$ cat config.mk
export PLATFORM = asap7
export DESIGN_NAME = mire_gen
export DESIGN_NICKNAME = d
export VERILOG_FILES = /design/src/rtl/mire_gen.sv
export SDC_FILE = /design/constraint.sdc
export NUM_CORES = 1
export LEC_CHECK = 0
export BUFFER_PORTS_ARGS = -buffer_cell BUFx3_ASAP7_75t_R
export CORE_MARGIN = 1.2
export CORE_UTILIZATION = 50
export CORNER = BC
export DETAILED_ROUTE_END_ITERATION = 8
export PLACE_DENSITY = 0.84
export SLEW_MARGIN = 5
export SYNTH_ARGS = -nofsm -noshare
export SYNTH_HDL_FRONTEND = slang
export SYNTH_SLANG_ARGS = --single-unit
$ cat constraint.sdc
# times in ps, capacitances in fF
create_clock -name clk -period 760 [get_ports clk]
set_input_delay 76 -clock clk [delete_from_list [all_inputs] [get_ports clk]]
set_output_delay 76 -clock clk [all_outputs]
set_load 10 [all_outputs]
$ cat src/rtl/mire_gen.sv
// mire_gen: framebuffer test-pattern generator. It runs as a Wishbone classic
// write-only master and fills one HDISP x VDISP frame (32 bits per pixel)
// starting at BASE_ADR. It releases the bus for one cycle after every
// FAIR_PERIOD acknowledged writes so that other masters can use it.
module mire_gen #(
  parameter int              HDISP       = 800,
  parameter int              VDISP       = 480,
  parameter int              GRID        = 16,
  parameter int              FAIR_PERIOD = 64,
  parameter int              ADR_W       = 32,
  parameter logic [ADR_W-1:0] BASE_ADR   = '0
) (
  input  logic             clk,
  input  logic             rst,
  input  logic             en,
  input  logic [1:0]       mode,
  input  logic [23:0]      color,
  output logic             busy,
  output logic             frame_done,
  output logic [15:0]      frame_cnt,
  output logic             wshb_cyc,
  output logic             wshb_stb,
  output logic             wshb_we,
  output logic [3:0]       wshb_sel,
  output logic [2:0]       wshb_cti,
  output logic [1:0]       wshb_bte,
  output logic [ADR_W-1:0] wshb_adr,
  output logic [31:0]      wshb_dat_ms,
  input  logic             wshb_ack
);

  localparam int XW    = $clog2(HDISP);
  localparam int YW    = (VDISP > 1) ? $clog2(VDISP) : 1;
  localparam int GW    = $clog2(GRID);
  localparam int BAR_W = HDISP / 8;
  localparam int BW    = (BAR_W > 1) ? $clog2(BAR_W) : 1;
  localparam int FW    = $clog2(FAIR_PERIOD + 1);

  localparam logic [XW-1:0] X_LAST   = XW'(HDISP - 1);
  localparam logic [YW-1:0] Y_LAST   = YW'(VDISP - 1);
  localparam logic [GW-1:0] G_LAST   = GW'(GRID - 1);
  localparam logic [BW-1:0] BAR_LAST = BW'(BAR_W - 1);
  localparam logic [FW-1:0] FAIR_HIT = FW'(FAIR_PERIOD);

  typedef enum logic [1:0] {S_IDLE, S_WRITE, S_PAUSE} state_e;
  typedef enum logic [1:0] {M_GRID = 2'd0, M_BARS = 2'd1, M_CHECK = 2'd2, M_SOLID = 2'd3} mode_e;

  state_e            state_q, state_d;
  logic [XW-1:0]     x_q, x_d;
  logic [YW-1:0]     y_q, y_d;
  logic [GW-1:0]     cx_q, cx_d, cy_q, cy_d;
  logic              px_q, px_d, py_q, py_d;
  logic [2:0]        bar_q, bar_d;
  logic [BW-1:0]     bar_cnt_q, bar_cnt_d;
  logic [ADR_W-1:0]  adr_q, adr_d;
  logic [FW-1:0]     fair_q, fair_d;
  logic [15:0]       frame_cnt_q, frame_cnt_d;
  logic              frame_done_q, frame_done_d;
  mode_e             mode_q, mode_d;
  logic [23:0]       color_q, color_d;

  logic              last_pix;
  logic [FW-1:0]     fair_inc;
  logic [23:0]       pix_rgb;

  // Register update for the FSM, pixel position, cell/bar counters and status.
  always_ff @(posedge clk) begin
    // NOTE: synchronous reset wins over everything, so an ack sampled together
    // with rst is dropped and the bus is released on the following cycle.
    if (rst) begin
      // NOTE: clocked blocks use non-blocking assignments only, so each flop
      // samples the pre-edge value of every other flop.
      state_q      <= S_IDLE;
      x_q          <= '0;
      y_q          <= '0;
      cx_q         <= '0;
      cy_q         <= '0;
      px_q         <= 1'b0;
      py_q         <= 1'b0;
      bar_q        <= '0;
      bar_cnt_q    <= '0;
      adr_q        <= BASE_ADR;
      fair_q       <= '0;
      frame_cnt_q  <= '0;
      frame_done_q <= 1'b0;
      mode_q       <= M_GRID;
      color_q      <= '0;
    end else begin
      state_q      <= state_d;
      x_q          <= x_d;
      y_q          <= y_d;
      cx_q         <= cx_d;
      cy_q         <= cy_d;
      px_q         <= px_d;
      py_q         <= py_d;
      bar_q        <= bar_d;
      bar_cnt_q    <= bar_cnt_d;
      adr_q        <= adr_d;
      fair_q       <= fair_d;
      frame_cnt_q  <= frame_cnt_d;
      frame_done_q <= frame_done_d;
      mode_q       <= mode_d;
      color_q      <= color_d;
    end
  end

  // Next-state logic: start, advance one pixel per ack, fair-play pause, frame wrap.
  always_comb begin
    // NOTE: every signal written here gets a default first, so no path can
    // leave one unassigned and infer a latch.
    state_d      = state_q;
    x_d          = x_q;
    y_d          = y_q;
    cx_d         = cx_q;
    cy_d         = cy_q;
    px_d         = px_q;
    py_d         = py_q;
    bar_d        = bar_q;
    bar_cnt_d    = bar_cnt_q;
    adr_d        = adr_q;
    fair_d       = fair_q;
    frame_cnt_d  = frame_cnt_q;
    frame_done_d = 1'b0;
    mode_d       = mode_q;
    color_d      = color_q;
    last_pix     = (x_q == X_LAST) && (y_q == Y_LAST);
    fair_inc     = fair_q + 1'b1;

    unique case (state_q)
      S_IDLE: begin
        if (en) begin
          state_d   = S_WRITE;
          mode_d    = mode_e'(mode);
          color_d   = color;
          x_d       = '0;
          y_d       = '0;
          cx_d      = '0;
          cy_d      = '0;
          px_d      = 1'b0;
          py_d      = 1'b0;
          bar_d     = '0;
          bar_cnt_d = '0;
          adr_d     = BASE_ADR;
          fair_d    = '0;
        end
      end

      S_WRITE: begin
        if (wshb_ack) begin
          adr_d = adr_q + ADR_W'(4);

          if (x_q == X_LAST) begin
            // End of line: horizontal counters restart, vertical ones advance.
            x_d       = '0;
            cx_d      = '0;
            px_d      = 1'b0;
            bar_d     = '0;
            bar_cnt_d = '0;
            if (y_q == Y_LAST) begin
              y_d  = '0;
              cy_d = '0;
              py_d = 1'b0;
            end else begin
              y_d = y_q + 1'b1;
              if (cy_q == G_LAST) begin
                cy_d = '0;
                py_d = ~py_q;
              end else begin
                cy_d = cy_q + 1'b1;
              end
            end
          end else begin
            x_d = x_q + 1'b1;
            if (cx_q == G_LAST) begin
              cx_d = '0;
              px_d = ~px_q;
            end else begin
              cx_d = cx_q + 1'b1;
            end
            // The last bar never advances, so it absorbs the HDISP/8 remainder.
            if (bar_q != 3'd7) begin
              if (bar_cnt_q == BAR_LAST) begin
                bar_cnt_d = '0;
                bar_d     = bar_q + 1'b1;
              end else begin
                bar_cnt_d = bar_cnt_q + 1'b1;
              end
            end
          end

          if (fair_inc == FAIR_HIT) begin
            fair_d  = '0;
            state_d = S_PAUSE;
          end else begin
            fair_d = fair_inc;
          end

          if (last_pix) begin
            adr_d        = BASE_ADR;
            frame_done_d = 1'b1;
            frame_cnt_d  = frame_cnt_q + 16'd1;
            if (en) begin
              mode_d  = mode_e'(mode);
              color_d = color;
            end else begin
              state_d = S_IDLE;
            end
          end
        end
      end

      S_PAUSE: state_d = S_WRITE;

      default: state_d = S_IDLE;
    endcase
  end

  // Pixel colour from the current cell/bar counters and the frame's latched settings.
  always_comb begin
    pix_rgb = 24'h000000;
    unique case (mode_q)
      M_GRID:  if ((cx_q == '0) || (cy_q == '0)) pix_rgb = color_q;
      M_BARS: begin
        case (bar_q)
          3'd0:    pix_rgb = 24'hFFFFFF;
          3'd1:    pix_rgb = 24'hFFFF00;
          3'd2:    pix_rgb = 24'h00FFFF;
          3'd3:    pix_rgb = 24'h00FF00;
          3'd4:    pix_rgb = 24'hFF00FF;
          3'd5:    pix_rgb = 24'hFF0000;
          3'd6:    pix_rgb = 24'h0000FF;
          default: pix_rgb = 24'h000000;
        endcase
      end
      M_CHECK: if (px_q == py_q) pix_rgb = color_q;
      M_SOLID: pix_rgb = color_q;
    endcase
  end

  assign wshb_cyc    = (state_q == S_WRITE);
  assign wshb_stb    = wshb_cyc;
  assign wshb_we     = 1'b1;
  assign wshb_sel    = 4'b0111;
  assign wshb_cti    = 3'b000;
  assign wshb_bte    = 2'b00;
  assign wshb_adr    = adr_q;
  assign wshb_dat_ms = {8'h00, pix_rgb};
  assign busy        = (state_q != S_IDLE);
  assign frame_done  = frame_done_q;
  assign frame_cnt   = frame_cnt_q;

endmodule
# Word-level counts from Yosys, hierarchy flattened
# Cells that the tools add are included.
word_totals:
  input_bits: 30
  output_inout_bits: 94
  regBits: 123
  elab_cells: 141
classes:
  n_eq_ne: 27
  addsub: 9
  n_mux: 67
  n_bitwise: 4
  n_reduce_logical: 19
ops:
  columns: ["op", "count"]
  rows:
  - ["one-hot mux 24 bit (7 select lines)", 1]
  - ["two-way mux 24 bit", 5]
  - ["two-way mux 32 bit", 3]
  - ["one-hot mux 24 bit (4 select lines)", 1]
  - ["one-hot mux 32 bit (2 select lines)", 1]
  - ["two-way mux 7 bit", 7]
  - ["one-hot mux 24 bit (2 select lines)", 1]
  - ["two-way mux 9 bit", 4]
  - ["adder 32 x 3 -> 32 bit, second input constant", 1]
  - ["two-way mux 4 bit", 8]
  - ["two-way mux 10 bit", 3]
  - ["one-hot mux 7 bit (2 select lines)", 2]
  - ["one-hot mux 10 bit (2 select lines)", 1]
  - ["one-hot mux 9 bit (2 select lines)", 1]
  - ["adder 16 x 1 -> 16 bit, second input constant", 1]
  - ["two-way mux 2 bit", 8]
  - ["one-hot mux 4 bit (2 select lines)", 2]
  - ["two-way mux 3 bit", 5]
  - ["adder 7 x 1 -> 7 bit, second input constant", 2]
  - ["== test 7 bit, second input constant", 2]
  - ["inequality test 3 x 1 -> 1 bit, second input constant", 4]
  - ["AND reduction 4 bit", 3]
  - ["adder 10 x 1 -> 10 bit, second input constant", 1]
  - ["== test 10 bit, second input constant", 1]
  - ["other kinds (30)", 58]

# Logic depth before layout (Yosys ltp)
# Gate-level depths: netlist of run 1.
depth:
  word_depth: 7
  mapped_depth: 8
  depth_no_buf: 5

# Least setup slack after synthesis of run 1
# No wires, ideal clock.
synth_timing:
  kind: "register to register"
  startpoint: "reg x_q[4]"
  endpoint: "reg frame_cnt_q[8] (netlist: frame_cnt[8])"
  setup_ps: 14.7
  n_path_buf: 2
  arrival_ps: 241.8
  path_slack_ps: 503.5
  stages_incl_launch_ff: 8
  synth_period_minus_slack_ps: 256.5
  required_ps: 745.3
  cell_sequence: "DFFHQNx1 OR5x1 OR5x2 BUFx6f OR5x1 BUFx3 OR5x1 OAI21x1"
synth_via:
  elab_chain_len: 3
synth_rtl:
  columns: ["item", "line", "rtl"]
  rows:
  - ["start: declaration", "49", "logic [XW-1:0] x_q, x_d;"]
  - ["start signal: assignment", "74", "x_q <= '0;"]
  - ["start signal: assignment", "90", "x_q <= x_d;"]
  - ["== test 10 bit", "126", "last_pix = (x_q == X_LAST) && (y_q == Y_LAST);"]
  - ["logical AND 1 bit", "126", null]
  - ["AND reduction 3 bit (no source line)", null, null]
  - ["end signal: assignment", "100", "frame_cnt_q <= frame_cnt_d;"]
  - ["end: declaration", "57", "logic [15:0] frame_cnt_q, frame_cnt_d;"]
# Every way passes these cells.
# A chain may end at the register's enable or synchronous reset.

# Final worst setup path of run 1
layout_timing:
  startpoint: "reg cx_q[0]"
  endpoint: "out wshb_dat_ms[6]"
layout_via:
  elab_chain_len: 4
layout_rtl:
  columns: ["item", "line", "rtl"]
  rows:
  - ["start: declaration", "51", "logic [GW-1:0] cx_q, cx_d, cy_q, cy_d;"]
  - ["start signal: assignment", "76", "cx_q <= '0;"]
  - ["start signal: assignment", "92", "cx_q <= cx_d;"]
  - ["zero test 4 bit", "222", "M_GRID: if ((cx_q == '0) || (cy_q == '0)) pix_rgb = color_q;"]
  - ["logical OR 1 bit", "222", null]
  - ["two-way mux 24 bit", "222", null]
  - ["one-hot mux 24 bit (4 select lines)", "221", "unique case (mode_q)"]
  - ["end: declaration", "28", "output logic [31:0] wshb_dat_ms,"]
# Every way passes these cells.

==> results.txt, run 1 <==
----------------------------------------------------
[Status]
  Outcome ... finished, final reports clean

[CTS]
  Number of buffers inserted during clock tree synthesis ... 17
  TritonCTS clock tree ... built
  Clock slew at reported path FFs ... 11 ps
  Number of buffers added to fix hold violations after cts ... 0
  Clk Tree Root Cell ... BUFx4
  Bufs on Longest Clock Path ... 2
  Number of gates resized after cts ... 0
  Number of buffers inserted to repair setup after CTS ... 0
  Insertion delay to the later sink of the worst-skew pair ... 61 ps
  Clock net sink count ... 121
  Number of levels in the clock H-tree ... 4

[Global route]
  Vias in the first global route ... 6092
  Largest net degree at the start of global routing ... 38
  GRT Total Usage ... 8.33%
  First-pass GRT wire length ... 2870 um
  Total grt overflow ... 0

[Worst setup path]
  Biggest cell delay along the critical path ... 78 ps
  R2R Path Start ... x_q[4]$_SDFFE_PP0P_
  Endpoint required time on the critical path ... 684 ps
  Chain of cells forming the critical path ... AND4x1 > OAI21x1 > AO21x1 > OAI21x1 > BUFx3
  CP most frequent cell ... OAI21x1
  Data arrival time of the critical path ... 284 ps
  R2R Path End ... mode_q[1]$_SDFFE_PP0P_
  Critical path type ... reg -> out
  Library cell contributing the largest single delay on the critical path ... AO21x1
  Sort of element at the start of the critical path ... flip-flop
  Crit end category ... output pin
  Setup slack on the worst flop-to-flop path ... 402 ps
  Max Fanout on Critical Path ... 24
  Worst-case reg-to-reg path depth ... 5

[Drt]
  Count of antenna-violating nets left after detailed routing ... 0
  Wire length after detailed routing ... 1760 um
  Drt first pass iters ... 4
  Routed wire length per instance ... 1.92 um
  DRC violation count after routing ... 0
  Overall via count from detail_route ... 6681
  Vias per cell ... 7.27
  Initial DRC count ... 202

[Yosys]
  Yosys warning total ... 1
  Share of synthesized area occupied by flip-flops and latches ... 38.4%
  Combinational family with the most area after synthesis ... simple AND/OR/NAND/NOR gates
  Cell count after synthesis ... 737
  Seq cells post-synth ... 121
  Async set-or-reset flop fraction in the synthesized netlist ... 0%
  Avg Cell Area, Syn ... 0.125 um^2
  Synthesized-area fraction occupied by adder cells ... 0%
  Ys flop type ... DFFHQNx1
  Compound-gate portion of the synthesized area ... 23.8%
  Cell type contributing the most total cell area after synthesis ... DFFHQNx1
  Mapped cell area ... 91.9 um^2
  Distinct cell type count after synthesis ... 35
  Simple-gate share of the synthesized area ... 24.0%
  Area share of the largest cell type after synthesis ... 38.4%
  Share of the synthesized netlist area taken by xor and xnor gates ... 3.66%
  Leading cell types by total area after synthesis ... DFFHQNx1 38%, OAI21x1 8.1%, OA211x2 5.5%

[Hold path]
  Hold EP ... color_q[7]$_SDFFE_PP0P_
  Worst min-delay path class ... in -> reg
  Critical hold path startpoint ... color[7]
  WHS Path Cells ... 2

[Cells and area]
  Util after Layout ... 58.6%
  Fillcell total ... 866
  Proportion of layout cells with a drive suffix above 1 ... 31.5%
  Number of nets in the layout ... 843
  Antenna diode instance count ... 0
  Synthesis-to-finish area growth ... 13.9%
  Count of placed standard cells in the final layout, fillers left out ... 919

[Power and ir drop]
  Relative contribution of sequential cells to total power ... 40.6%
  Total power per unit cell area ... 6010 nW/um^2
  Switching power total ... 0.000170 W
  Switching portion of total power ... 27.0%
  Peak ir drop on the vdd network ... 1.87 mV
  Leakage power summed over all cells ... 65.1 nW
  Part of the total power dissipated in combinational logic ... 17.2%
  Cell-internal power ... 0.000459 W
  Sum of internal, switching and leakage power ... 0.000629 W
  Clock power frac ... 42.2%

[Timing]
  Minimum period implied by the final worst setup slack ... 360 ps
  Final period utilization ... 47.4%
  Relative max-transition margin ... 42.5%
  Number of pins exceeding their max-slew limit in the final report ... 0
  Slew at the pin closest to its max-slew limit ... 184 ps
  Number of hold-slack violations in the final timing report ... 0
  RSZ-0062 raised after global routing ... no
  Final setup violating endpoints ... 0
  Maximum clock rate ... 2.78 GHz
  Final sum of negative setup slack ... 0 ps
  Worst slack on hold paths ... 34.0 ps
  Worst Skew ... 3.36 ps

[Floorplanning]
  Site row count ... 49
  Overall die width ... 16.0 um
  CORE AREA ... 179 um^2
  Number of placed I/O pins ... 124
  Effective utilization at floorplan ... 51.5%
  Floorplan die area ... 255 um^2
  Die Span Y ... 16.0 um

[Placement]
  Detailed Place HPWL ... 1280 um
  Count of buffers from port buffering ... 103
  Global placement routability congestion ... 0.563
  # placed instances ... 892

[Job]
  MaxCap Viol Count ... 0

----------------------------------------------------
Yosys cell counts (6+ instances only):
master	n
AND3x1	41
OR3x1	49
DFFHQNx1	121
INVx1	101
AOI21x1	10
AND2x2	30
OA21x2	15
BUFx2	60
NAND2x1	17
OR2x2	12
OAI21x1	64
AO21x1	50
OR4x1	33
OA211x2	43
NOR2x1	14
OR5x1	18
AND4x1	7
XNOR2x2	16
NOR3x1	6
layout by cell type, fill, tap and decap left out, drive strengths merged, types with 16 or more instances in the layout:
cell / instances
AND2: 30
AND3: 41
AO21: 50
BUF: 131
DFFHQN: 121
INV: 101
NAND2: 17
OA211: 43
OAI21: 64
OR3: 49
OR4: 33
OR5: 19
TIELO: 16
XNOR2: 16
cells by family after synthesis:
| logic type | Yosys count |
|---|---|
| flip-flops | 121 |
| AND/OR/NAND/NOR | 232 |
| other | 2 |
| AO/OA/AOI/OAI | 195 |
| buffers and inverters | 166 |
| XOR/XNOR | 21 |
sequential cells by signal, indices dropped and copies added (netlist names), 2 cells and up:
register   cells
y_q            9
cx_q           4
frame_cnt     16
color_q       24
bar_q          3
cy_q           4
wshb_adr      30
x_q           10
mode_q         2
bar_cnt_q      7
fair_q         7
state_q        2
critical path, delay by kind of cell, from the launching register on:
family	cells	cell delay [ps]
flip-flops	1	49
AO/OA/AOI/OAI	3	109
AND/OR/NAND/NOR	1	30
buffers and inverters	1	26
how the worst max path moves through the flow:
| stage | from | to | slack [ps] | cells past startpoint |
|---|---|---|---|---|
| floorplan | x_q[4]$_SDFFE_PP0P_ | frame_cnt[8]$_SDFFE_PP0P_ | 503 | 7 |
| global placement | x_q[4]$_SDFFE_PP0P_ | color_q[20]$_SDFFE_PP0P_ | 401 | 5 |
| detailed placement | x_q[4]$_SDFFE_PP0P_ | color_q[19]$_SDFFE_PP0P_ | 400 | 5 |
| CTS | cx_q[0]$_SDFFE_PP0P_ | wshb_dat_ms[6] | 401 | 5 |
| global route | x_q[4]$_SDFFE_PP0P_ | mode_q[1]$_SDFFE_PP0P_ | 386 | 5 |
| finish | cx_q[0]$_SDFFE_PP0P_ | wshb_dat_ms[6] | 400 | 5 |
power by group through the flow:
stage                     Sequential (W)  Clock, W  Combinational, W
final                           0.000256  0.000265          0.000108
after global routing            0.000256  0.000274          0.000111
after CTS                       0.000256  0.000266          0.000108
after detailed placement        0.000262         0          0.000108
after global placement          0.000262         0          0.000107
after floorplan                 0.000261         0         0.0000916
per-layer routing:
metal  share of wire [%]  wire length [um]  global-route usage [%]  up-vias
M1                     -                 -                       -     2680
M2                    40               711                    20.6     3493
M3                    45               790                    15.0      432
M4                    11               199                    2.56       74
M5                   3.3                59                    2.65        2
M6                  0.11                 2                       0        0
M7                     0                 0                       0        -
layout make-up:
| class | count | area (um^2) | area share [%] |
|---|---|---|---|
| Sequential cell | 121 | 35.3 | 33.7 |
| Timing Repair Buffer | 104 | 9.10 | 8.69 |
| Inverter | 101 | 4.42 | 4.22 |
| Tie cell | 20 | 0.875 | 0.836 |
| Tap cell | 98 | 2.86 | 2.73 |
| Clock buffer | 27 | 4.88 | 4.67 |
| Multi-Input combinational cell | 448 | 47.3 | 45.2 |
through the flow:
| stage | instance area (um^2) | worst slack, ps |
|---|---|---|
| 2_1_floorplan | 92.7 | 503 |
| 3_3_place_gp | 99.8 | 401 |
| 3_5_place_dp | 99.8 | 400 |
| 4_1_cts | 105 | 401 |
| 5_1_grt | 105 | 386 |
| 6_report | 105 | 400 |
Power figures use the tool's default switching activity.
==> run 2: changes to the inputs <==
- clock period: 760 -> 350 ps (I/O delays scaled with it)
==> run 2 against run 1 <==
  * Sequential share of layout area shrank 1.0 points
  * Clock skew grew 0.061 ps
  * Routed wire length grew 4.0%
  * Largest power group unchanged
==> results.txt, run 2 (synthesized netlist as in run 1, its figures left out) <==
----------------------------------------------------
[Status]
  Outcome ... finished, final reports clean

[CTS]
  Clock net sink count ... 121 (unchanged)
  Number of levels in the clock H-tree ... 4 (unchanged)
  Number of buffers inserted during clock tree synthesis ... 17 (unchanged)
  Clk Tree Root Cell ... BUFx4
  Number of gates resized after cts ... 0 (unchanged)
  Clock slew at reported path FFs ... 11 ps (about the same)
  TritonCTS clock tree ... built
  Insertion delay to the later sink of the worst-skew pair ... 61 ps (about the same)
  Bufs on Longest Clock Path ... 2 (unchanged)

[Worst setup path]
  Library cell contributing the largest single delay on the critical path ... AO21x1
  Setup slack on the worst flop-to-flop path ... 63 ps (-339 ps)
  Sort of element at the start of the critical path ... flip-flop
  Chain of cells forming the critical path ... AND4x1 > OAI21x1 > AO21x1 > BUFx3 > OAI21x1 > BUFx3
  R2R Path Start ... x_q[4]$_SDFFE_PP0P_
  Critical path type ... reg -> out
  Buffers and inverters on the worst path ... 2 (+1)
  Worst path top cell family by delay ... compound AO/OA/AOI/OAI gates
  Endpoint required time on the critical path ... 315 ps (-369 ps)
  Data arrival time of the critical path ... 279 ps (-5 ps)
  Crit end category ... output pin
  End point of the critical path ... wshb_dat_ms[7]
  Start point of the critical path ... cx_q[0]$_SDFFE_PP0P_
  Biggest cell delay along the critical path ... 50 ps (-28 ps)
  R2R Path End ... frame_cnt[8]$_SDFFE_PP0P_
  Worst-case reg-to-reg path depth ... 5 (unchanged)
  Max Fanout on Critical Path ... 13 (-46%)
  Cell depth of the worst setup path ... 6 (+1)

[Floorplanning]
  Effective utilization at floorplan ... 51.5% (unchanged)
  Number of placed I/O pins ... 124 (unchanged)
  Floorplan die area ... 255 um^2 (unchanged)
  Overall die width ... 16.0 um (unchanged)
  Die Span Y ... 16.0 um (unchanged)
  CORE AREA ... 179 um^2 (unchanged)
  Site row count ... 49 (unchanged)

[Timing]
  RSZ-0062 raised after global routing ... no
  Number of hold-slack violations in the final timing report ... 0 (unchanged)
  Maximum clock rate ... 3.18 GHz
  Minimum period implied by the final worst setup slack ... 314 ps
  Final sum of negative setup slack ... 0 ps (unchanged)
  Slew at the pin closest to its max-slew limit ... 124 ps (-59.5 ps)
  Number of pins exceeding their max-slew limit in the final report ... 0 (unchanged)
  Final period utilization ... 89.8%
  Final setup violating endpoints ... 0 (unchanged)
  Worst slack on hold paths ... 4.99 ps (-29.0 ps)
  Relative max-transition margin ... 61.1% (+19 points)
  Worst Skew ... 3.42 ps (+0.0612 ps)

[Cells and area]
  Most frequent standard cell in the layout excluding fill and tap cells ... DFFHQNx1
  Antenna diode instance count ... 0 (unchanged)
  Number of nets in the layout ... 879 (+4.3%)
  Util after Layout ... 60.4% (+1.8 points)
  Count of placed standard cells in the final layout, fillers left out ... 959 (+4.4%)
  Post-route cell area ... 108 um^2 (+3.1%)
  Highest-count cells in the layout ignoring fill and taps ... 121 x DFFHQNx1, 112 x BUFx3, 101 x INVx1
  Proportion of layout cells with a drive suffix above 1 ... 34.7% (+3.2 points)
  Synthesis-to-finish area growth ... 17.4%
  Area occupied by multi-input gates ... 47.3 um^2 (unchanged)
  Number of flip-flops in the largest register ... 30 (unchanged)
  Fillcell total ... 829 (-4.3%)
  Register cell area after layout ... 35.3 um^2 (unchanged)

[Power and ir drop]
  Relative contribution of sequential cells to total power ... 39.2% (-1.4 points)
  Switching power total ... 0.000384 W (+130%)
  Total power per unit cell area ... 13100 nW/um^2 (+120%)
  Clock power frac ... 43.5% (+1.3 points)
  Part of the total power dissipated in combinational logic ... 17.3% (about the same)
  Leakage power summed over all cells ... 67.6 nW (+3.8%)
  Cell-internal power ... 0.00103 W (+120%)
  Switching portion of total power ... 27.1% (+0.14 points)
  Peak ir drop on the vdd network ... 4.93 mV (+160%)

[Global route]
  First-pass GRT wire length ... 2970 um (+3.4%)
  Largest net degree at the start of global routing ... 28 (-26%)
  GRT Total Usage ... 8.59% (+0.26 points)
  Total grt overflow ... 0 (unchanged)
  Vias in the first global route ... 6319 (+3.7%)

[Placement]
  Total placed instance area ... 101 um^2 (+0.70%)
  # placed instances ... 900 (+0.90%)
  Global placement routability congestion ... 0.552 (-1.9%)
  Detailed Place HPWL ... 1310 um (+2.6%)
  Count of buffers from port buffering ... 103 (unchanged)

[Job]
  MaxCap Viol Count ... 0 (unchanged)

[Hold path]
  Worst min-delay path class ... in -> reg

[Drt]
  Drt first pass iters ... 4 (unchanged)
  Initial DRC count ... 155 (-23%)
  Routed wire length per instance ... 1.91 um (-0.36%)
  DRC violation count after routing ... 0 (unchanged)
  Count of antenna-violating nets left after detailed routing ... 0 (unchanged)
  Vias per cell ... 7.25 (-0.30%)
  Overall via count from detail_route ... 6951 (+4.0%)
  M3 WL ... 844 um (+6.8%)
  DRT M2 WL ... 706 um (-0.70%)
  Wire length after detailed routing ... 1830 um (+4.0%)
  Amount of wire on M4 after detailed routing ... 213 um (+7.0%)

----------------------------------------------------
[run 2: cell types whose count changed in the layout (fill, tap and decap cells not counted), sizes merged]
cell,change
BUF,+36
INV,+4
[run 2: area by class of cell]
class	instances	area share, %
Tie cell	20	0.811
Clock buffer	27	4.70
Sequential cell	121	32.7
Multi-Input combinational cell	448	43.8
Tap cell	98	2.65
Inverter	101	4.09
Timing Repair Buffer	140	11.0
Clock inverter	4	0.270
[run 2: worst register-to-register path, stage by stage, from the launching register on]
cell	delay, ps
DFFHQNx1	46
OR5x1	45
OR5x2	65
OR5x1	68
OR5x1	44
OAI21x1	7
[run 2: through the flow]
step / setup WS [ps] / total power [W]
5_1_grt: 28.8 / 0.00145
3_5_place_dp: 68.7 / 0.000806
2_1_floorplan: 93.5 / 0.000766
3_3_place_gp: 70.8 / 0.000805
6_report: 35.7 / 0.00141
4_1_cts: 36.8 / 0.00142
[run 2: how the worst min path moves through the flow]
stage | cells after the start | end | start | slack (ps)
2_1_floorplan | 1 | y_q[4]$_SDFFE_PP0P_ | y_q[4]$_SDFFE_PP0P_ | 35
3_3_place_gp | 1 | y_q[4]$_SDFFE_PP0P_ | y_q[4]$_SDFFE_PP0P_ | 36
3_5_place_dp | 1 | y_q[4]$_SDFFE_PP0P_ | y_q[4]$_SDFFE_PP0P_ | 38
4_1_cts | 3 | color_q[21]$_SDFFE_PP0P_ | color[21] | 4
5_1_grt | 3 | color_q[21]$_SDFFE_PP0P_ | color[21] | 2
6_report | 3 | color_q[2]$_SDFFE_PP0P_ | color[2] | 5
[run 2: timing repair]
action | CTS | global route
hold buffers | 28 | 0
endpoints found under the hold margin | 32 | 0
setup buffers | 0 | 0
[run 2: power groups by stage]
stage	Sequential [W]	Clock, W	Combinational [W]
detailed placement	0.000569	0	0.000237
global placement	0.000569	0	0.000236
global route	0.000555	0.000638	0.000252
finish	0.000554	0.000615	0.000245
floorplan	0.000568	0	0.000199
CTS	0.000555	0.000618	0.000245
[run 2: per-layer routing]
metal / up-vias / GRT usage (%) / share of wire, %
M6: 0 / 0 / 0.055
M1: 2756 / - / -
M3: 473 / 15.5 / 46
M5: 2 / 2.94 / 3.6
M2: 3641 / 20.5 / 39
M4: 79 / 3.10 / 12
M7: - / 0 / 0
==> run 3: changes to the inputs <==
==> constraint.sdc (replaced) <==
# times in ps, capacitances in fF
create_clock -name clk -period 350 [get_ports clk]
set_input_delay 0 -clock clk [delete_from_list [all_inputs] [get_ports clk]]
set_output_delay 0 -clock clk [all_outputs]
set_load 10 [all_outputs]
==> run 3 against run 2 <==
  * Count of clock-buffer cells in the layout is the same
  * Clock skew grew 0.21 ps
  * Critical path depth is the same
  * Die area is the same
  * Via count grew 5.9%
  * Combinational power grew 11%
  * Largest power group unchanged
==> results.txt, run 3 (synthesized netlist as in run 1, its figures left out) <==
----------------------------------------------------
[Worst setup path]
  Worst-case reg-to-reg path depth ... 6 (+1)
  Critical path type ... reg -> reg
  Crit end category ... flip-flop
  Sort of element at the start of the critical path ... flip-flop
  Max Fanout on Critical Path ... 26 (+13)
  R2R Path End ... color_q[20]$_SDFFE_PP0P_
  Library cell contributing the largest single delay on the critical path ... OR5x2
  Setup slack on the worst flop-to-flop path ... 54 ps (-9 ps)
  Data arrival time of the critical path ... 351 ps (+72 ps)
  Biggest cell delay along the critical path ... 65 ps (+14 ps)
  Chain of cells forming the critical path ... OR5x1 > OR5x2 > OAI21x1 > NAND2x1 > OA211x2 > BUFx2
  R2R Path Start ... x_q[4]$_SDFFE_PP0P_
  Endpoint required time on the critical path ... 405 ps (+90 ps)

[Timing]
  Final setup violating endpoints ... 0 (unchanged)
  Worst slack on hold paths ... 2.83 ps (-2.16 ps)
  Maximum clock rate ... 3.38 GHz (+6.3%)
  Minimum period implied by the final worst setup slack ... 296 ps (-18.7 ps)
  Worst Skew ... 3.62 ps (+0.208 ps)
  Number of hold-slack violations in the final timing report ... 0 (unchanged)
  Slew at the pin closest to its max-slew limit ... 193 ps (+69.1 ps)
  Relative max-transition margin ... 39.5% (-22 points)
  Final sum of negative setup slack ... 0 ps (unchanged)
  RSZ-0062 raised after global routing ... no
  Final period utilization ... 84.5% (-5.3 points)
  Number of pins exceeding their max-slew limit in the final report ... 0 (unchanged)

[Hold path]
  Critical hold path startpoint ... en
  WHS Path Cells ... 5 (+2)
  Hold EP ... state_q[0]$_SDFFE_PP0P_
  Worst min-delay path class ... in -> reg

[Drt]
  Initial DRC count ... 204 (+32%)
  Drt first pass iters ... 4 (unchanged)
  Vias per cell ... 7.06 (-2.6%)
  Wire length after detailed routing ... 1980 um (+8.1%)
  Overall via count from detail_route ... 7364 (+5.9%)
  DRC violation count after routing ... 0 (unchanged)
  M3 WL ... 967 um (+15%)
  Amount of wire on M4 after detailed routing ... 210 um (-1.4%)
  DRT M2 WL ... 740 um (+4.8%)
  Count of antenna-violating nets left after detailed routing ... 0 (unchanged)
  Routed wire length per instance ... 1.90 um (-0.58%)

[Global route]
  Vias in the first global route ... 6843 (+8.3%)
  Largest net degree at the start of global routing ... 38 (+36%)
  Total grt overflow ... 0 (unchanged)
  GRT Total Usage ... 9.32% (+0.73 points)
  First-pass GRT wire length ... 3230 um (+8.7%)

[Cells and area]
  Most frequent standard cell in the layout excluding fill and tap cells ... DFFHQNx1
  Proportion of layout cells with a drive suffix above 1 ... 40.5% (+5.8 points)
  Area occupied by multi-input gates ... 47.3 um^2 (unchanged)
  Antenna diode instance count ... 0 (unchanged)
  Synthesis-to-finish area growth ... 23.6%
  Number of flip-flops in the largest register ... 30 (unchanged)
  Register cell area after layout ... 35.3 um^2 (unchanged)
  Fillcell total ... 844 (+1.8%)
  Highest-count cells in the layout ignoring fill and taps ... 121 x DFFHQNx1, 119 x BUFx2, 111 x BUFx3
  Number of nets in the layout ... 962 (+9.4%)

[CTS]
  Bufs on Longest Clock Path ... 2 (unchanged)
  TritonCTS clock tree ... built
  Number of buffers inserted during clock tree synthesis ... 17 (unchanged)
  Clock slew at reported path FFs ... 11 ps (about the same)
  Number of levels in the clock H-tree ... 4 (unchanged)
  Clock net sink count ... 121 (unchanged)
  Insertion delay to the later sink of the worst-skew pair ... 61 ps (about the same)
  Clk Tree Root Cell ... BUFx4

[Floorplanning]
  Effective utilization at floorplan ... 51.5% (unchanged)
  Floorplan die area ... 255 um^2 (unchanged)
  Site row count ... 49 (unchanged)
  Overall die width ... 16.0 um (unchanged)
  Number of placed I/O pins ... 124 (unchanged)
  Die Span Y ... 16.0 um (unchanged)
  CORE AREA ... 179 um^2 (unchanged)

[Power and ir drop]
  Peak ir drop on the vdd network ... 4.63 mV (-6.1%)
  Total power per unit cell area ... 12400 nW/um^2 (-5.3%)
  Part of the total power dissipated in combinational logic ... 19.2% (+1.9 points)
  Clock power frac ... 41.4% (-2.1 points)
  Cell-internal power ... 0.00101 W (-1.7%)
  Switching portion of total power ... 28.2% (+1.0 points)
  Relative contribution of sequential cells to total power ... 39.3% (about the same)
  Leakage power summed over all cells ... 71.0 nW (+5.0%)
  Switching power total ... 0.000397 W (+3.5%)

[Placement]
  Detailed Place HPWL ... 1300 um (-1.4%)
  Count of buffers from port buffering ... 103 (unchanged)
  Global placement routability congestion ... 0.554 (+0.27%)

[Status]
  Outcome ... finished, final reports clean

[Job]
  MaxCap Viol Count ... 0 (unchanged)

----------------------------------------------------
==> run 3: cell count changes in the layout (fill, tap and decap cells not counted), sizes merged <==
cell / before / now
BUF: 167 / 250
INV: 105 / 106
==> run 3: layout make-up <==
class                   instances  area share, %
tie cells                      20          0.770
multi-input cells             448           41.6
repair buffers                223           15.7
inverters                     101           3.89
well taps                      98           2.51
clock buffers                  27           4.11
flip-flops and latches        121           31.0
clock inverters                 5          0.346
==> run 3: timing repair <==
item                      CTS  global route
gates resized for setup     0             0
setup buffers               0             0
hold endpoints to repair   56             0
hold buffers              112             0
==> run 3: power by group through the flow <==
stage                     logic (W)  registers [W]  clock network, W
after global routing       0.000279       0.000555          0.000605
after floorplan            0.000199       0.000568                 0
after global placement     0.000235       0.000569                 0
final                      0.000272       0.000555          0.000584
after CTS                  0.000268       0.000554          0.000588
after detailed placement   0.000236       0.000569                 0
==> run 3: through the flow <==
step	util (%)	total power, W	instance area, um^2	setup slack [ps]	instances
after floorplan	-	0.000766	92.7	93.5	755
after global placement	56.2	0.000804	100	70.9	899
after detailed placement	56.2	0.000806	100	70.4	899
after CTS	63.6	0.00141	114	59.1	1043
after global routing	63.6	0.00144	114	46.7	1043
final	63.6	0.00141	114	54.4	1043
==> run 3: worst max-delay path, delay by kind of cell, from the launching register on <==
family                 cells  cell delay, ps
AOI/OAI and AO/OA          2              66
DFF                        1              46
and+or+nand+nor            3             155
buffers and inverters      1              15
==> run 3: routing by layer <==
layer / vias to the layer above / track usage [%] / part of all wire, %
M1: 2923 / - / -
M2: 3902 / 20.9 / 37
M3: 464 / 18.5 / 49
M4: 75 / 3.04 / 11
M5: 0 / 2.77 / 3.1
M6: 0 / 0 / 0
M7: - / 0 / 0
==> run 3: worst max-delay path by stage <==
stage                     depth (start not counted)           startpoint                   endpoint
after CTS                                         7  y_q[0]$_SDFFE_PP0P_   color_q[20]$_SDFFE_PP0P_
after global routing                              6  x_q[4]$_SDFFE_PP0P_   color_q[20]$_SDFFE_PP0P_
after detailed placement                          5  x_q[4]$_SDFFE_PP0P_  frame_cnt[8]$_SDFFE_PP0P_
after global placement                            5  x_q[4]$_SDFFE_PP0P_  frame_cnt[8]$_SDFFE_PP0P_
final                                             6  x_q[4]$_SDFFE_PP0P_   color_q[20]$_SDFFE_PP0P_
after floorplan                                   7  x_q[4]$_SDFFE_PP0P_  frame_cnt[8]$_SDFFE_PP0P_
